### src/rtl/rv_ctrl_pkg.sv
// Shared encodings for the multi-cycle RISC-V control FSM: opcodes, FSM states
// and the datapath mux/ALU select codes.
package rv_ctrl_pkg;

  localparam logic [6:0] OP_LW   = 7'b0000011;
  localparam logic [6:0] OP_SW   = 7'b0100011;
  localparam logic [6:0] OP_RTYP = 7'b0110011;
  localparam logic [6:0] OP_ITYP = 7'b0010011;
  localparam logic [6:0] OP_BEQ  = 7'b1100011;
  localparam logic [6:0] OP_JAL  = 7'b1101111;

  typedef enum logic [3:0] {
    S_FETCH,
    S_DECODE,
    S_MEMADR,
    S_MEMREAD,
    S_MEMWB,
    S_MEMWRITE,
    S_EXECR,
    S_EXECI,
    S_ALUWB,
    S_BEQ,
    S_JAL,
    S_FAULT
  } state_t;

  localparam logic [1:0] ALUOP_ADD   = 2'b00;
  localparam logic [1:0] ALUOP_SUB   = 2'b01;
  localparam logic [1:0] ALUOP_FUNCT = 2'b10;

  localparam logic [1:0] RES_ALUOUT = 2'b00;
  localparam logic [1:0] RES_MEM    = 2'b01;
  localparam logic [1:0] RES_ALU    = 2'b10;

  localparam logic [1:0] SRCA_PC    = 2'b00;
  localparam logic [1:0] SRCA_OLDPC = 2'b01;
  localparam logic [1:0] SRCA_RS1   = 2'b10;

  localparam logic [1:0] SRCB_RS2  = 2'b00;
  localparam logic [1:0] SRCB_IMM  = 2'b01;
  localparam logic [1:0] SRCB_FOUR = 2'b10;

  localparam logic [1:0] FC_NONE    = 2'b00;
  localparam logic [1:0] FC_ILLEGAL = 2'b01;
  localparam logic [1:0] FC_TIMEOUT = 2'b10;

endpackage

### src/rtl/multicycle_control_if.sv
// Memory handshake and datapath control bundle between the control FSM
// (master) and the datapath/memory (slave).
interface multicycle_control_if;
  logic       mem_req;
  logic       mem_ready;
  logic       PCWrite;
  logic       AdrSrc;
  logic       MemWrite;
  logic       IRWrite;
  logic       RegWrite;
  logic [1:0] ResultSrc;
  logic [1:0] ALUSrcA;
  logic [1:0] ALUSrcB;
  logic [1:0] ALUOp;

  modport master (
    output mem_req, PCWrite, AdrSrc, MemWrite, IRWrite, RegWrite,
    output ResultSrc, ALUSrcA, ALUSrcB, ALUOp,
    input  mem_ready
  );

  modport slave (
    input  mem_req, PCWrite, AdrSrc, MemWrite, IRWrite, RegWrite,
    input  ResultSrc, ALUSrcA, ALUSrcB, ALUOp,
    output mem_ready
  );
endinterface

### src/rtl/mc_output_decode.sv
// Combinational state-to-control decode for the multi-cycle FSM.
// The JAL state decode exists only when MCCTRL_JAL_EN is defined.
module mc_output_decode
  import rv_ctrl_pkg::*;
(
  input  state_t     state,
  input  logic       mem_ready,
  input  logic       zero,
  output logic       mem_req,
  output logic       PCWrite,
  output logic       AdrSrc,
  output logic       MemWrite,
  output logic       IRWrite,
  output logic       RegWrite,
  output logic [1:0] ResultSrc,
  output logic [1:0] ALUSrcA,
  output logic [1:0] ALUSrcB,
  output logic [1:0] ALUOp
);
  logic pc_update;
  logic branch;

  always_comb begin
    mem_req   = 1'b0;
    AdrSrc    = 1'b0;
    MemWrite  = 1'b0;
    IRWrite   = 1'b0;
    RegWrite  = 1'b0;
    ResultSrc = RES_ALUOUT;
    ALUSrcA   = SRCA_PC;
    ALUSrcB   = SRCB_RS2;
    ALUOp     = ALUOP_ADD;
    pc_update = 1'b0;
    branch    = 1'b0;
    case (state)
      S_FETCH: begin
        // IR load and PC+4 commit only once the instruction word is actually back
        mem_req   = 1'b1;
        ALUSrcB   = SRCB_FOUR;
        ResultSrc = RES_ALU;
        IRWrite   = mem_ready;
        pc_update = mem_ready;
      end
      S_DECODE: begin
        ALUSrcA = SRCA_OLDPC;
        ALUSrcB = SRCB_IMM;
      end
      S_MEMADR: begin
        ALUSrcA = SRCA_RS1;
        ALUSrcB = SRCB_IMM;
      end
      S_MEMREAD: begin
        mem_req = 1'b1;
        AdrSrc  = 1'b1;
      end
      S_MEMWB: begin
        ResultSrc = RES_MEM;
        RegWrite  = 1'b1;
      end
      S_MEMWRITE: begin
        mem_req  = 1'b1;
        AdrSrc   = 1'b1;
        MemWrite = 1'b1;
      end
      S_EXECR: begin
        ALUSrcA = SRCA_RS1;
        ALUOp   = ALUOP_FUNCT;
      end
      S_EXECI: begin
        ALUSrcA = SRCA_RS1;
        ALUSrcB = SRCB_IMM;
        ALUOp   = ALUOP_FUNCT;
      end
      S_ALUWB: RegWrite = 1'b1;
      S_BEQ: begin
        ALUSrcA = SRCA_RS1;
        ALUOp   = ALUOP_SUB;
        branch  = 1'b1;
      end
`ifdef MCCTRL_JAL_EN
      S_JAL: begin
        ALUSrcA   = SRCA_OLDPC;
        ALUSrcB   = SRCB_FOUR;
        pc_update = 1'b1;
      end
`endif
      default: ;
    endcase
  end

  assign PCWrite = pc_update | (branch & zero);

endmodule

### src/rtl/multicycle_control.sv
// Multi-cycle RISC-V control FSM with memory stall watchdog, sticky fault and
// retired-instruction counter. Define MCCTRL_JAL_EN to accept jal.
module multicycle_control
  import rv_ctrl_pkg::*;
#(
  parameter int TIMEOUT_CYCLES = 16,
  parameter int CNT_W          = 32
) (
  input  logic                  clk,
  input  logic                  rst_n,
  input  logic [6:0]            opcode,
  input  logic                  zero,
  multicycle_control_if.master  bus,
  output logic                  fault,
  output logic [1:0]            fault_code,
  output logic [CNT_W-1:0]      instret
);
  localparam int                STALL_W    = $clog2(TIMEOUT_CYCLES);
  localparam logic [STALL_W-1:0] STALL_LAST = STALL_W'(TIMEOUT_CYCLES - 1);

  state_t               state_q;
  state_t               state_d;
  logic [6:0]           opcode_q;
  logic [STALL_W-1:0]   stall_q;
  logic [1:0]           code_d;
  logic [1:0]           code_q;
  logic                 fault_q;
  logic [CNT_W-1:0]     instret_q;
  logic                 stall_expired;
  logic                 retire;

  always_ff @(posedge clk or negedge rst_n) begin
    if (!rst_n) state_q <= S_FETCH;
    else        state_q <= state_d;
  end

  // A ready in the last permitted stall cycle still completes the access
  assign stall_expired = bus.mem_req && !bus.mem_ready && (stall_q == STALL_LAST);

  always_comb begin
    state_d = state_q;
    code_d  = FC_NONE;
    case (state_q)
      S_FETCH: if (bus.mem_ready) state_d = S_DECODE;
      S_DECODE: begin
        case (opcode)
          OP_LW, OP_SW: state_d = S_MEMADR;
          OP_RTYP:      state_d = S_EXECR;
          OP_ITYP:      state_d = S_EXECI;
          OP_BEQ:       state_d = S_BEQ;
`ifdef MCCTRL_JAL_EN
          OP_JAL:       state_d = S_JAL;
`endif
          default: begin
            state_d = S_FAULT;
            code_d  = FC_ILLEGAL;
          end
        endcase
      end
      S_MEMADR:   state_d = (opcode_q == OP_LW) ? S_MEMREAD : S_MEMWRITE;
      S_MEMREAD:  if (bus.mem_ready) state_d = S_MEMWB;
      S_MEMWB:    state_d = S_FETCH;
      S_MEMWRITE: if (bus.mem_ready) state_d = S_FETCH;
      S_EXECR:    state_d = S_ALUWB;
      S_EXECI:    state_d = S_ALUWB;
      S_ALUWB:    state_d = S_FETCH;
      S_BEQ:      state_d = S_FETCH;
`ifdef MCCTRL_JAL_EN
      S_JAL:      state_d = S_ALUWB;
`endif
      S_FAULT:    state_d = S_FAULT;
      default:    state_d = S_FAULT;
    endcase
    if (stall_expired) begin
      state_d = S_FAULT;
      code_d  = FC_TIMEOUT;
    end
  end

  mc_output_decode u_decode (
    .state     (state_q),
    .mem_ready (bus.mem_ready),
    .zero      (zero),
    .mem_req   (bus.mem_req),
    .PCWrite   (bus.PCWrite),
    .AdrSrc    (bus.AdrSrc),
    .MemWrite  (bus.MemWrite),
    .IRWrite   (bus.IRWrite),
    .RegWrite  (bus.RegWrite),
    .ResultSrc (bus.ResultSrc),
    .ALUSrcA   (bus.ALUSrcA),
    .ALUSrcB   (bus.ALUSrcB),
    .ALUOp     (bus.ALUOp)
  );

  assign retire = (state_d == S_FETCH) &&
                  (state_q inside {S_MEMWB, S_MEMWRITE, S_ALUWB, S_BEQ});

  always_ff @(posedge clk or negedge rst_n) begin
    if (!rst_n) begin
      opcode_q  <= '0;
      stall_q   <= '0;
      fault_q   <= 1'b0;
      code_q    <= FC_NONE;
      instret_q <= '0;
    end else begin
      if (state_q == S_DECODE) opcode_q <= opcode;
      if (bus.mem_ready || (state_d != state_q)) stall_q <= '0;
      else if (bus.mem_req)                      stall_q <= stall_q + 1'b1;
      if ((state_q != S_FAULT) && (state_d == S_FAULT)) begin
        fault_q <= 1'b1;
        code_q  <= code_d;
      end
      if (retire) instret_q <= instret_q + 1'b1;
    end
  end

  assign fault      = fault_q;
  assign fault_code = code_q;
  assign instret    = instret_q;

endmodule

### src/flat_wrapper.sv
// flat-port wrapper written by rule: the top's interface ports become plain ports
module multicycle_control_flat import rv_ctrl_pkg::*;
#(
  parameter int TIMEOUT_CYCLES = 16,
  parameter int CNT_W          = 32
)
  (clk, rst_n, opcode, zero, fault, fault_code, instret, bus_mem_req, bus_PCWrite, bus_AdrSrc, bus_MemWrite, bus_IRWrite, bus_RegWrite, bus_ResultSrc, bus_ALUSrcA, bus_ALUSrcB, bus_ALUOp, bus_mem_ready);
  multicycle_control_if bus_i ();
  input  logic clk;
  input  logic rst_n;
  input  logic [6:0] opcode;
  input  logic zero;
  output logic fault;
  output logic [1:0] fault_code;
  output logic [CNT_W-1:0] instret;
  output wire logic [$bits(bus_i.mem_req)-1:0] bus_mem_req;
  output wire logic [$bits(bus_i.PCWrite)-1:0] bus_PCWrite;
  output wire logic [$bits(bus_i.AdrSrc)-1:0] bus_AdrSrc;
  output wire logic [$bits(bus_i.MemWrite)-1:0] bus_MemWrite;
  output wire logic [$bits(bus_i.IRWrite)-1:0] bus_IRWrite;
  output wire logic [$bits(bus_i.RegWrite)-1:0] bus_RegWrite;
  output wire logic [$bits(bus_i.ResultSrc)-1:0] bus_ResultSrc;
  output wire logic [$bits(bus_i.ALUSrcA)-1:0] bus_ALUSrcA;
  output wire logic [$bits(bus_i.ALUSrcB)-1:0] bus_ALUSrcB;
  output wire logic [$bits(bus_i.ALUOp)-1:0] bus_ALUOp;
  input wire logic [$bits(bus_i.mem_ready)-1:0] bus_mem_ready;
  assign bus_mem_req = bus_i.mem_req;
  assign bus_PCWrite = bus_i.PCWrite;
  assign bus_AdrSrc = bus_i.AdrSrc;
  assign bus_MemWrite = bus_i.MemWrite;
  assign bus_IRWrite = bus_i.IRWrite;
  assign bus_RegWrite = bus_i.RegWrite;
  assign bus_ResultSrc = bus_i.ResultSrc;
  assign bus_ALUSrcA = bus_i.ALUSrcA;
  assign bus_ALUSrcB = bus_i.ALUSrcB;
  assign bus_ALUOp = bus_i.ALUOp;
  assign bus_i.mem_ready = bus_mem_ready;
  multicycle_control #(.TIMEOUT_CYCLES(TIMEOUT_CYCLES), .CNT_W(CNT_W)) u_core (.clk(clk), .rst_n(rst_n), .opcode(opcode), .zero(zero), .bus(bus_i), .fault(fault), .fault_code(fault_code), .instret(instret));
endmodule
### config.mk
export PLATFORM = asap7
export DESIGN_NAME = multicycle_control_flat
export DESIGN_NICKNAME = d
export VERILOG_FILES = /design/src/rtl/rv_ctrl_pkg.sv /design/src/rtl/multicycle_control_if.sv /design/src/rtl/mc_output_decode.sv /design/src/rtl/multicycle_control.sv /design/src/flat_wrapper.sv
export SDC_FILE = /design/constraint.sdc
export NUM_CORES = 1
export LEC_CHECK = 0
export ABC_CLOCK_PERIOD_IN_PS = 300
export BUFFER_PORTS_ARGS = -buffer_cell BUFx4_ASAP7_75t_R
export CELL_PAD_IN_SITES_DETAIL_PLACEMENT = 1
export CELL_PAD_IN_SITES_GLOBAL_PLACEMENT = 1
export CORE_MARGIN = 1
export CORE_UTILIZATION = 40
export CORNER = BC
export CTS_CLUSTER_SIZE = 14
export DETAILED_ROUTE_END_ITERATION = 16
export PLACE_DENSITY_LB_ADDON = 0.1
export SYNTH_ARGS = -nofsm -noshare
export SYNTH_HDL_FRONTEND = slang
export SYNTH_SLANG_ARGS = --single-unit
export TNS_END_PERCENT = 50
### constraint.sdc
# times in ps, capacitances in fF
create_clock -name clk -period 300 [get_ports clk]
set_input_delay 60 -clock clk [delete_from_list [all_inputs] [get_ports clk]]
set_output_delay 60 -clock clk [all_outputs]
set_load 1 [all_outputs]
==> impl_metrics.yaml, run 1 <==
route:
  detail_route.wirelength_um: 794
  routedWlPerCell_um: 1.67
  remaining_drc_errors: 0
  postRouteAntennaNets: 0
  num_vias: 2846
  drt_pass1_iterations: 2
  drt_iter0_markers: 55
  route.detailed.vias_per_inst: 5.99
timing:
  worst_slew_margin_rel: 0.675
  worst_slew_pin_slew_ps: 104
  max_clock_freq_mhz: 3450
  period_needed_ps: 290
  setup_violators_final: 0
  finalSetupTns_ps: 0
  part_of_the_cycle_the_worst_path_needs: 0.967
  slew_violations: 0
  report.final.hold_viol_count: 0
  grt_setup_unrepaired: "no"
  finalClockSkew_ps: 4.34
  final.setup.worst_slack_ps: 9.84
clock_network:
  htree_num_levels: 2
  cts_hold_buf: 0
  clockRootBuffer: "BUFx2_ASAP7_75t_R"
  tritoncts: "done"
  numCtsBuffers: 5
  worst_skew_pair.late_latency_ps: 43
  clk_buf_depth: 2
  clk_pin_slew_ps: 34
  cts_sinks: 50
global_route:
  global_route.overflow_total: 0
  grt_start_max_net_pins: 51
  vias_in_the_first_global_route: 2807
  grt.total_usage: 0.0677
  wire_length_of_the_first_global_routing_pass_mm: 1.32
yosys:
  share_of_synthesized_flip_flops_with_an_asynchronous_set_or_reset: 1.00
  synth_ff_type: "DFFASRHQNx1_ASAP7_75t_R"
  synth.cell_area_um2: 41.0
  ys_seq_elements: 50
  synth.most_common_cell: "DFFASRHQNx1_ASAP7_75t_R"
  synthDominantAreaCellType: "DFFASRHQNx1_ASAP7_75t_R"
  synthesis.area_per_instance_um2: 0.148
  yosys-top-cells-count: "DFFASRHQNx1_ASAP7_75t_R (50), INVx1_ASAP7_75t_R (47), XNOR2x2_ASAP7_75t_R (28)"
  syn-instance-count: 278
  synth_warnings: 1
  synth.area.top_cells: "DFFASRHQNx1_ASAP7_75t_R (46%), XNOR2x2_ASAP7_75t_R (11%), INVx1_ASAP7_75t_R (5.0%)"
  yosys.cell_types.count: 30
  seq_area_frac_synth: 0.462
  synth.top_cell.area_share: 0.462
setup_path:
  worst_setup_path_start_kind: "register"
  worstRegToRegCells: 7
  regToRegEndpoint: "u_core.instret[27]"
  regToRegSetupSlack_ps: 10
  critPathArrivalTime_ps: 320
  r2r_start: "u_core.instret[6]"
  worst-endpoint-required_ps: 330
  setup.worst_path.end_class: "register"
  worstSetupPathType: "reg -> reg"
  critPathMaxFanout: 8
placement:
  place_congestion: 0.565
  buffer_ports.inserted: 59
  detailedPlacementHpwl_um: 631
  dp_slack_ps: 5.57
final_layout:
  final_net_count: 411
  final-seq-area_um2: 19.0
  diodes: 0
  final_layout_fill_cell_count: 708
  multiInputGateArea_um2: 19.1
  drive_above_1_share: 0.384
  area_growth_syn_to_layout_pct: 28.5
  layout.core_utilization: 0.523
power:
  power_density_mw_per_mm2: 20000
  static-leakage-power_nw: 29.2
  share_comb_of_total_power: 0.580
  switching_power_uw: 410
  netSwitchingFraction: 0.389
  total_power_mw: 1.05
  seq_power_share: 0.312
  power.clock.fraction: 0.108
  internal_power_uw: 644
  worst_ir_drop_vdd_mv: 5.70
floorplan:
  placementRows: 37
  die_h_um: 12.1
  start_util: 0.407
  boundaryPins: 60
  die_area_um2: 147
  chipWidth_um: 12.1
  core_region_area_um2: 101
hold_path:
  worst_hold_path_type: "in -> async"
flow_run:
  maxCapViolCount: 0
outcome:
  status: "finished, final reports clean"
power groups by stage:
stage	Clock, mW	Combinational (mW)	Sequential, mW
after floorplan	0	0.432	0.330
after global placement	0	0.611	0.335
after detailed placement	0	0.613	0.336
after CTS	0.118	0.615	0.329
after global routing	0.123	0.640	0.333
final	0.114	0.611	0.328
cells in the final DEF, fill, tap and decap left out, types with 2 or more instances in the layout:
cell	count
AND2x2_ASAP7_75t_R	10
AND3x1_ASAP7_75t_R	9
AND4x1_ASAP7_75t_R	4
AND5x1_ASAP7_75t_R	5
AO21x1_ASAP7_75t_R	9
BUFx2_ASAP7_75t_R	6
BUFx3_ASAP7_75t_R	16
BUFx4_ASAP7_75t_R	59
DFFASRHQNx1_ASAP7_75t_R	50
INVx1_ASAP7_75t_R	47
NAND2x1_ASAP7_75t_R	15
NOR2x1_ASAP7_75t_R	5
OA211x2_ASAP7_75t_R	3
OA21x2_ASAP7_75t_R	7
OAI21x1_ASAP7_75t_R	5
OR2x2_ASAP7_75t_R	9
OR3x1_ASAP7_75t_R	20
OR3x2_ASAP7_75t_R	2
OR3x4_ASAP7_75t_R	5
OR4x1_ASAP7_75t_R	11
OR5x1_ASAP7_75t_R	7
TIEHIx1_ASAP7_75t_R	50
XNOR2x1_ASAP7_75t_R	6
XNOR2x2_ASAP7_75t_R	28
XOR2x2_ASAP7_75t_R	3
worst max-delay path by stage:
stage,start,endpoint,slack [ps],depth (start not counted)
final,u_core.instret[6],u_core.instret[27],10,7
after global routing,u_core.instret[6],u_core.instret[27],0.9,7
after CTS,u_core.instret[6],u_core.instret[24],1,8
after detailed placement,bus_mem_ready,u_core.instret[24],6,10
after global placement,bus_mem_ready,u_core.instret[24],7,10
after floorplan,u_core.instret[4],u_core.instret[27],6,8
area by class of cell:
cell class / instances / area share
Clock inverter: 2 / 0.00304
Sequential cell: 50 / 0.360
Timing Repair Buffer: 76 / 0.144
Tap cell: 74 / 0.0409
Clock buffer: 6 / 0.00830
Inverter: 48 / 0.0401
Tie cell: 50 / 0.0415
Multi-Input combinational cell: 169 / 0.363
sequential cells by signal, indices dropped and copies added (netlist names):
register and count:
u_core.fault 1, u_core.state_q 4, u_core.fault_code 2, u_core.instret 32
u_core.stall_q 4, u_core.opcode_q 7
layer usage:
layer / track usage / wire [µm] / vias up
M4: 0.0255 / 57 / 38
M6: 0 / 0 / 0
M3: 0.131 / 375 / 123
M1: - / - / 1098
M5: 0.0197 / 27 / 0
M7: 0 / 0 / -
M2: 0.157 / 334 / 1587
through the flow:
step | instance area, µm² | instances | hold WS, ps
floorplan | 43.2 | 327 | 36.9
CTS | 52.6 | 474 | 27.7
global route | 52.7 | 475 | 24.7
global placement | 52.0 | 466 | 38.1
detailed placement | 52.0 | 466 | 38.7
finish | 52.7 | 475 | 24.8
worst max-delay path: stages (launching register included):
cell	delay (ps)
DFFASRHQNx1_ASAP7_75t_R	51
OR4x1_ASAP7_75t_R	31
OR2x2_ASAP7_75t_R	21
OR5x1_ASAP7_75t_R	36
OR5x1_ASAP7_75t_R	36
OR5x2_ASAP7_75t_R	51
OR5x1_ASAP7_75t_R	39
XNOR2x1_ASAP7_75t_R	10
cell families (layout without fill, tap and decap cells):
| family | count (synthesis) | in the layout | share of synthesized area |
|---|---|---|---|
| AOI/OAI and AO/OA | 27 | 27 | 0.0714 |
| and+or+nand+nor | 105 | 105 | 0.248 |
| buffers and inverters | 58 | 132 | 0.0710 |
| other | 1 | 50 | 0.00107 |
| DFF | 50 | 50 | 0.462 |
| xor gates and xnor gates | 37 | 37 | 0.147 |
repair_timing:
item | in CTS | in global routing
gates resized for setup | 0 | 1
hold endpoints to repair | 0 | 0
setup endpoints to repair | 0 | 3
setup buffers | 0 | 1
Note: power is estimated with default switching activity, not from simulation.
==> run 2, diff against run 1 <==
Settings changed: ABC_CLOCK_PERIOD_IN_PS 300 to 342, CORE_UTILIZATION 40 to 49, SYNTH_HIERARCHICAL set to 1, SYNTH_MINIMUM_KEEP_SIZE set to 0.
Clock period 300 ps to 342 ps, I/O delays scaled along.
==> run 2 against run 1 <==
  * Fmax down 12%
  * Wire length rose by 14%
  * Die area shrank 9.7%
  * Sequential power is 12% lower
  * Clock skew grew 0.84 ps
  * Count of clock-buffer cells in the layout is the same
  * Worst setup slack improved by 2.9 ps
  * Cell area up 4.8%
  * Critical path type unchanged
  * Critical endpoint is now u_core/instret[11]
  * Largest cell class unchanged
==> impl_metrics.yaml, run 2 <==
clock_network:
  worst_skew_pair.late_latency_ps: 43
  total_of_cells_resized_after_clock_tree_synthesis: 0
  clk_buf_depth: 2
  numCtsBuffers: 5
  cts_hold_buf: 0
  cts_sinks: 50
  cts.repair_timing.setup_buffer_count: 0
  tritoncts: "done"
  clk_pin_slew_ps: 36
  clockRootBuffer: "BUFx2_ASAP7_75t_R"
  htree_num_levels: 2
global_route:
  grt.total_usage: 0.0848
  wire_length_of_the_first_global_routing_pass_mm: 1.50
  grt_start_max_net_pins: 51
  global_route.overflow_total: 0
  vias_in_the_first_global_route: 3156
timing:
  whs_ps: 28.9
  worst_slew_pin_slew_ps: 111
  final.setup.worst_slack_ps: 12.8
  slew_violations: 0
  max_clock_freq_mhz: 3040
  finalClockSkew_ps: 5.18
  part_of_the_cycle_the_worst_path_needs: 0.963
  finalSetupTns_ps: 0
  worst_slew_margin_rel: 0.654
  period_needed_ps: 329
  setup_violators_final: 0
  report.final.hold_viol_count: 0
  grt_setup_unrepaired: "no"
power:
  power_density_mw_per_mm2: 17800
  static-leakage-power_nw: 30.7
  worst_ir_drop_vdd_mv: 5.28
yosys:
  synth.cell_area_um2: 44.5
  yosys.cell_types.count: 37
  synth_warnings: 34
  synthDominantAreaCellType: "DFFASRHQNx1_ASAP7_75t_R"
  synth_ff_type: "DFFASRHQNx1_ASAP7_75t_R"
  share_of_synthesized_flip_flops_with_an_asynchronous_set_or_reset: 1.00
  synth.top_cell.area_share: 0.426
  syn-instance-count: 313
  ys_seq_elements: 50
  synth.most_common_cell: "INVx1_ASAP7_75t_R"
  synth.area.top_cells: "DFFASRHQNx1_ASAP7_75t_R (43%), XNOR2x2_ASAP7_75t_R (8.7%), INVx1_ASAP7_75t_R (5.1%)"
  synthesis.area_per_instance_um2: 0.142
  seq_area_frac_synth: 0.426
  yosys-top-cells-count: "INVx1_ASAP7_75t_R (52), DFFASRHQNx1_ASAP7_75t_R (50), XNOR2x2_ASAP7_75t_R (24)"
route:
  routedWlPerCell_um: 1.83
  drt_iter0_markers: 77
  drt_pass1_iterations: 3
  route.detailed.vias_per_inst: 6.59
  postRouteAntennaNets: 0
  num_vias: 3256
  remaining_drc_errors: 0
  detail_route.wirelength_um: 905
setup_path:
  regToRegEndpoint: "u_core/instret[11]"
  worstPathCellList: "INVx3, INVx1, AND3x1, OR2x2, INVx1, OR5x1, NAND2x1, OR4x1, BUFx3, OR5x1, XNOR2x2"
  longest_individual_stage_delay_on_the_worst_path_ps: 53
  r2r_start: "u_core/state_q[1]"
  worst-endpoint-required_ps: 372
  worst_path_top_cell_family_by_delay: "simple AND/OR/NAND/NOR gates"
  slowest_cell_on_the_critical_path: "DFFASRHQNx1_ASAP7_75t_R"
  worstSetupPathType: "reg -> reg"
  setup.worst_path.end_class: "register"
  critPathMaxFanout: 21
  critPathBufInv: 4
  worst_setup_path_start_kind: "register"
  worstRegToRegCells: 11
  critPathArrivalTime_ps: 359
  regToRegSetupSlack_ps: 13
final_layout:
  largest_register_ffs: 32
  area_growth_syn_to_layout_pct: 24.2
  final_cell_mix: "BUFx4_ASAP7_75t_R (59), INVx1_ASAP7_75t_R (52), DFFASRHQNx1_ASAP7_75t_R (50), TIEHIx1_ASAP7_75t_R (50), XNOR2x2_ASAP7_75t_R (24)"
  layout.core_utilization: 0.637
  final_net_count: 436
  layout.cells.most_common: "BUFx4_ASAP7_75t_R"
  final_layout_fill_cell_count: 670
  drive_above_1_share: 0.331
  diodes: 0
  postLayoutCellArea_um2: 55.2
placement:
  buffer_ports.inserted: 59
  place_congestion: 0.544
  dp_slack_ps: 27.2
  placed_cell_area_um2: 54.3
  detailedPlacementHpwl_um: 704
floorplan:
  start_util: 0.513
  core_region_area_um2: 86.8
  boundaryPins: 60
  die_h_um: 11.5
  chipWidth_um: 11.5
  placementRows: 34
  die_area_um2: 133
flow_run:
  maxCapViolCount: 0
outcome:
  status: "finished, final reports clean"
hold_path:
  worst_hold_path_type: "in -> async"
run 2: cell count changes after synthesis, sizes merged, moves of 6 or more:
cell   previous run  this run
AND4              4        13
INV              48        57
NOR2              5        14
AND3              9        17
OR3              27        20
NAND2            15         9
run 2: cells by family (layout without fill, tap and decap cells):
group                      count (synthesis)  after routing  synth area share
other                                      1             50          0.000984
buffers and inverters                     68            132            0.0816
adders and majority gates                  1              1           0.00295
DFF                                       50             50             0.426
and+or+nand+nor                          120            120             0.264
xor gates and xnor gates                  36             36             0.133
AOI/OAI and AO/OA                         37             37            0.0911
run 2: area by class of cell:
| type | instances | area [µm²] | area share |
|---|---|---|---|
| Timing Repair Buffer | 67 | 6.72 | 0.122 |
| Sequential cell | 50 | 19.0 | 0.343 |
| Multi-Input combinational cell | 194 | 21.8 | 0.395 |
| Inverter | 57 | 2.61 | 0.0473 |
| Tie cell | 50 | 2.19 | 0.0396 |
| Tap cell | 68 | 1.98 | 0.0359 |
| Clock inverter | 2 | 0.394 | 0.00713 |
| Clock buffer | 6 | 0.539 | 0.00977 |
run 2: metal layers:
metal  wire [µm]  global-route usage  up-vias
M5            27              0.0204        0
M1             -                   -     1220
M7             0                   0        -
M3           456               0.173      164
M6             0                   0        0
M4            67              0.0233       40
M2           353               0.197     1832
run 2: metrics by stage:
stage	power (mW)	cells
after CTS	0.987	494
after floorplan	0.732	362
after global routing	1.02	494
final	0.982	494
after detailed placement	0.875	486
after global placement	0.866	486
run 2: worst max path at each step:
stage,startpoint,to,slack (ps),cells past startpoint
after floorplan,u_core/state_q[3],u_core/stall_q[1],19,11
after global placement,u_core/state_q[0],u_core/instret[11],29,11
after detailed placement,u_core/state_q[0],u_core/instret[15],27,11
after CTS,u_core/state_q[0],u_core/instret[11],19,11
after global routing,u_core/state_q[1],u_core/instret[11],3,11
final,u_core/state_q[1],u_core/instret[11],13,11
run 2: power by group:
part	internal [mW]	switching [mW]
clock	0.0383	0.0754
sequential	0.243	0.0459
combinational	0.303	0.277
total	0.584	0.398
==> run 3, diff against run 2 <==
Settings changed: PLACE_DENSITY set to 0.9, PLACE_DENSITY_LB_ADDON 0.1 to unset, SKIP_LAST_GASP set to 1, SYNTH_HIERARCHICAL 1 to unset, SYNTH_MINIMUM_KEEP_SIZE 0 to unset.
==> run 3 against run 2 <==
  * Worst setup slack better by 20 ps
  * Final cell count shrank 7.5%
  * Critical path depth down 4
  * Cell area shrank 6.4%
  * Count of clock-buffer cells in the layout unchanged
  * Total power shrank 5.8%
  * Sequential cell count is the same
  * Via count down 12%
  * Clock skew down 0.11 ps
  * Die area decreased by 6.4%
  * Wire length decreased by 9.1%
==> impl_metrics.yaml, run 3 (synthesized netlist as in run 1, its figures left out) <==
floorplan:
  die_area_um2: 124
  placementRows: 33
  die_h_um: 11.2
  start_util: 0.505
  core_region_area_um2: 81.3
  boundaryPins: 60
  chipWidth_um: 11.2
final_layout:
  largest_register_ffs: 32
  diodes: 0
  postLayoutCellArea_um2: 51.7
  final_net_count: 401
  layout.cells.most_common: "BUFx4_ASAP7_75t_R"
  final_cell_mix: "BUFx4_ASAP7_75t_R (59), DFFASRHQNx1_ASAP7_75t_R (50), TIEHIx1_ASAP7_75t_R (50), INVx1_ASAP7_75t_R (47), XNOR2x2_ASAP7_75t_R (28)"
  area_growth_syn_to_layout_pct: 25.9
  drive_above_1_share: 0.366
setup_path:
  cp-startpoint: "u_core.instret[5]"
  r2r_start: "u_core.instret[5]"
  worst-endpoint-required_ps: 374
  timing.critical_path.to: "u_core.instret[27]"
  critPathArrivalTime_ps: 341
  critPathMaxFanout: 9
  worstSetupPathType: "reg -> reg"
  setup.worst_path.end_class: "register"
  regToRegSetupSlack_ps: 32
  worst_setup_path_start_kind: "register"
  regToRegEndpoint: "u_core.instret[27]"
  worstRegToRegCells: 7
clock_network:
  total_of_cells_resized_after_clock_tree_synthesis: 0
  clk_buf_depth: 2
  tritoncts: "done"
  worst_skew_pair.late_latency_ps: 45
  cts.repair_timing.setup_buffer_count: 0
  numCtsBuffers: 5
  clk_pin_slew_ps: 37
  clockRootBuffer: "BUFx2_ASAP7_75t_R"
  cts_hold_buf: 0
  cts_sinks: 50
  htree_num_levels: 2
route:
  route.detailed.vias_per_inst: 6.25
  drt_pass1_iterations: 3
  detailroute.wirelength.m3_um: 423
  wl_m4_um: 74
  num_vias: 2856
  top_layer: "M5"
  m2_length_um: 297
  remaining_drc_errors: 0
  drt_iter0_markers: 92
  detail_route.wirelength_um: 823
  routedWlPerCell_um: 1.80
  postRouteAntennaNets: 0
flow_run:
  maxCapViolCount: 0
timing:
  finalClockSkew_ps: 5.07
  part_of_the_cycle_the_worst_path_needs: 0.905
  whs_ps: 28.8
  grt_setup_unrepaired: "no"
  max_clock_freq_mhz: 3230
  report.final.hold_viol_count: 0
  setup_violators_final: 0
  final.setup.worst_slack_ps: 32.4
  slew_violations: 0
  worst_slew_pin_slew_ps: 109
  worst_slew_margin_rel: 0.660
  period_needed_ps: 310
  finalSetupTns_ps: 0
global_route:
  grt_start_max_net_pins: 51
  grt.total_usage: 0.0850
  wire_length_of_the_first_global_routing_pass_mm: 1.36
  vias_in_the_first_global_route: 2809
  global_route.overflow_total: 0
placement:
  place_congestion: 0.560
  buffer_ports.inserted: 59
  dp_slack_ps: 22.7
  placed_cell_area_um2: 50.9
  detailedPlacementHpwl_um: 657
outcome:
  status: "finished, final reports clean"
power:
  power_density_mw_per_mm2: 17900
  total_power_uw: 925
  static-leakage-power_nw: 28.1
  worst_ir_drop_vdd_mv: 3.70
hold_path:
  worst_hold_path_type: "in -> async"
run 3: cell type report:
| type | instances | area (µm²) |
|---|---|---|
| clock buffer | 6 | 0.539 |
| timing repair buffer | 66 | 6.63 |
| multi-input combinational | 169 | 19.1 |
| inverter | 48 | 2.11 |
| tap | 66 | 1.92 |
| clock inverter | 2 | 0.190 |
| fill | 620 | 29.6 |
| sequential | 50 | 19.0 |
| tie | 50 | 2.19 |
run 3: critical path, stage by stage (launching register included):
cell and delay, ps:
DFFASRHQNx1_ASAP7_75t_R 53, OR4x1_ASAP7_75t_R 31, OR2x2_ASAP7_75t_R 21, OR5x1_ASAP7_75t_R 42, OR5x1_ASAP7_75t_R 41, OR5x1_ASAP7_75t_R 55
OR5x1_ASAP7_75t_R 41, XNOR2x1_ASAP7_75t_R 10
run 3: metal layers:
metal,track usage,vias to the layer above
M1,-,1079
M2,0.185,1577
M3,0.174,160
M4,0.0320,40
M5,0.0241,0
M6,0,0
M7,0,-
run 3: report_power, final:
group          internal, mW  switching [mW]
Sequential            0.248          0.0502
Combinational         0.274           0.239
Clock                0.0381          0.0755
Total                 0.561           0.365
run 3: metrics by stage:
stage | util | std cells
6_report | 0.635 | 457
4_1_cts | 0.635 | 457
3_5_place_dp | 0.627 | 449
5_1_grt | 0.635 | 457
2_1_floorplan | - | 327
3_3_place_gp | 0.627 | 449
run 3: worst min-delay path by stage:
| stage | start | to | slack, ps | cells past startpoint |
|---|---|---|---|---|
| finish | rst_n | u_core.instret[8] | 29 | 1 |
| global route | rst_n | u_core.instret[6] | 28 | 1 |
| CTS | rst_n | u_core.instret[6] | 35 | 1 |
| detailed placement | u_core.fault_code[1] | u_core.fault_code[1] | 39 | 1 |
| global placement | u_core.fault_code[1] | u_core.fault_code[1] | 38 | 1 |
| floorplan | u_core.fault_code[1] | u_core.fault_code[1] | 37 | 1 |
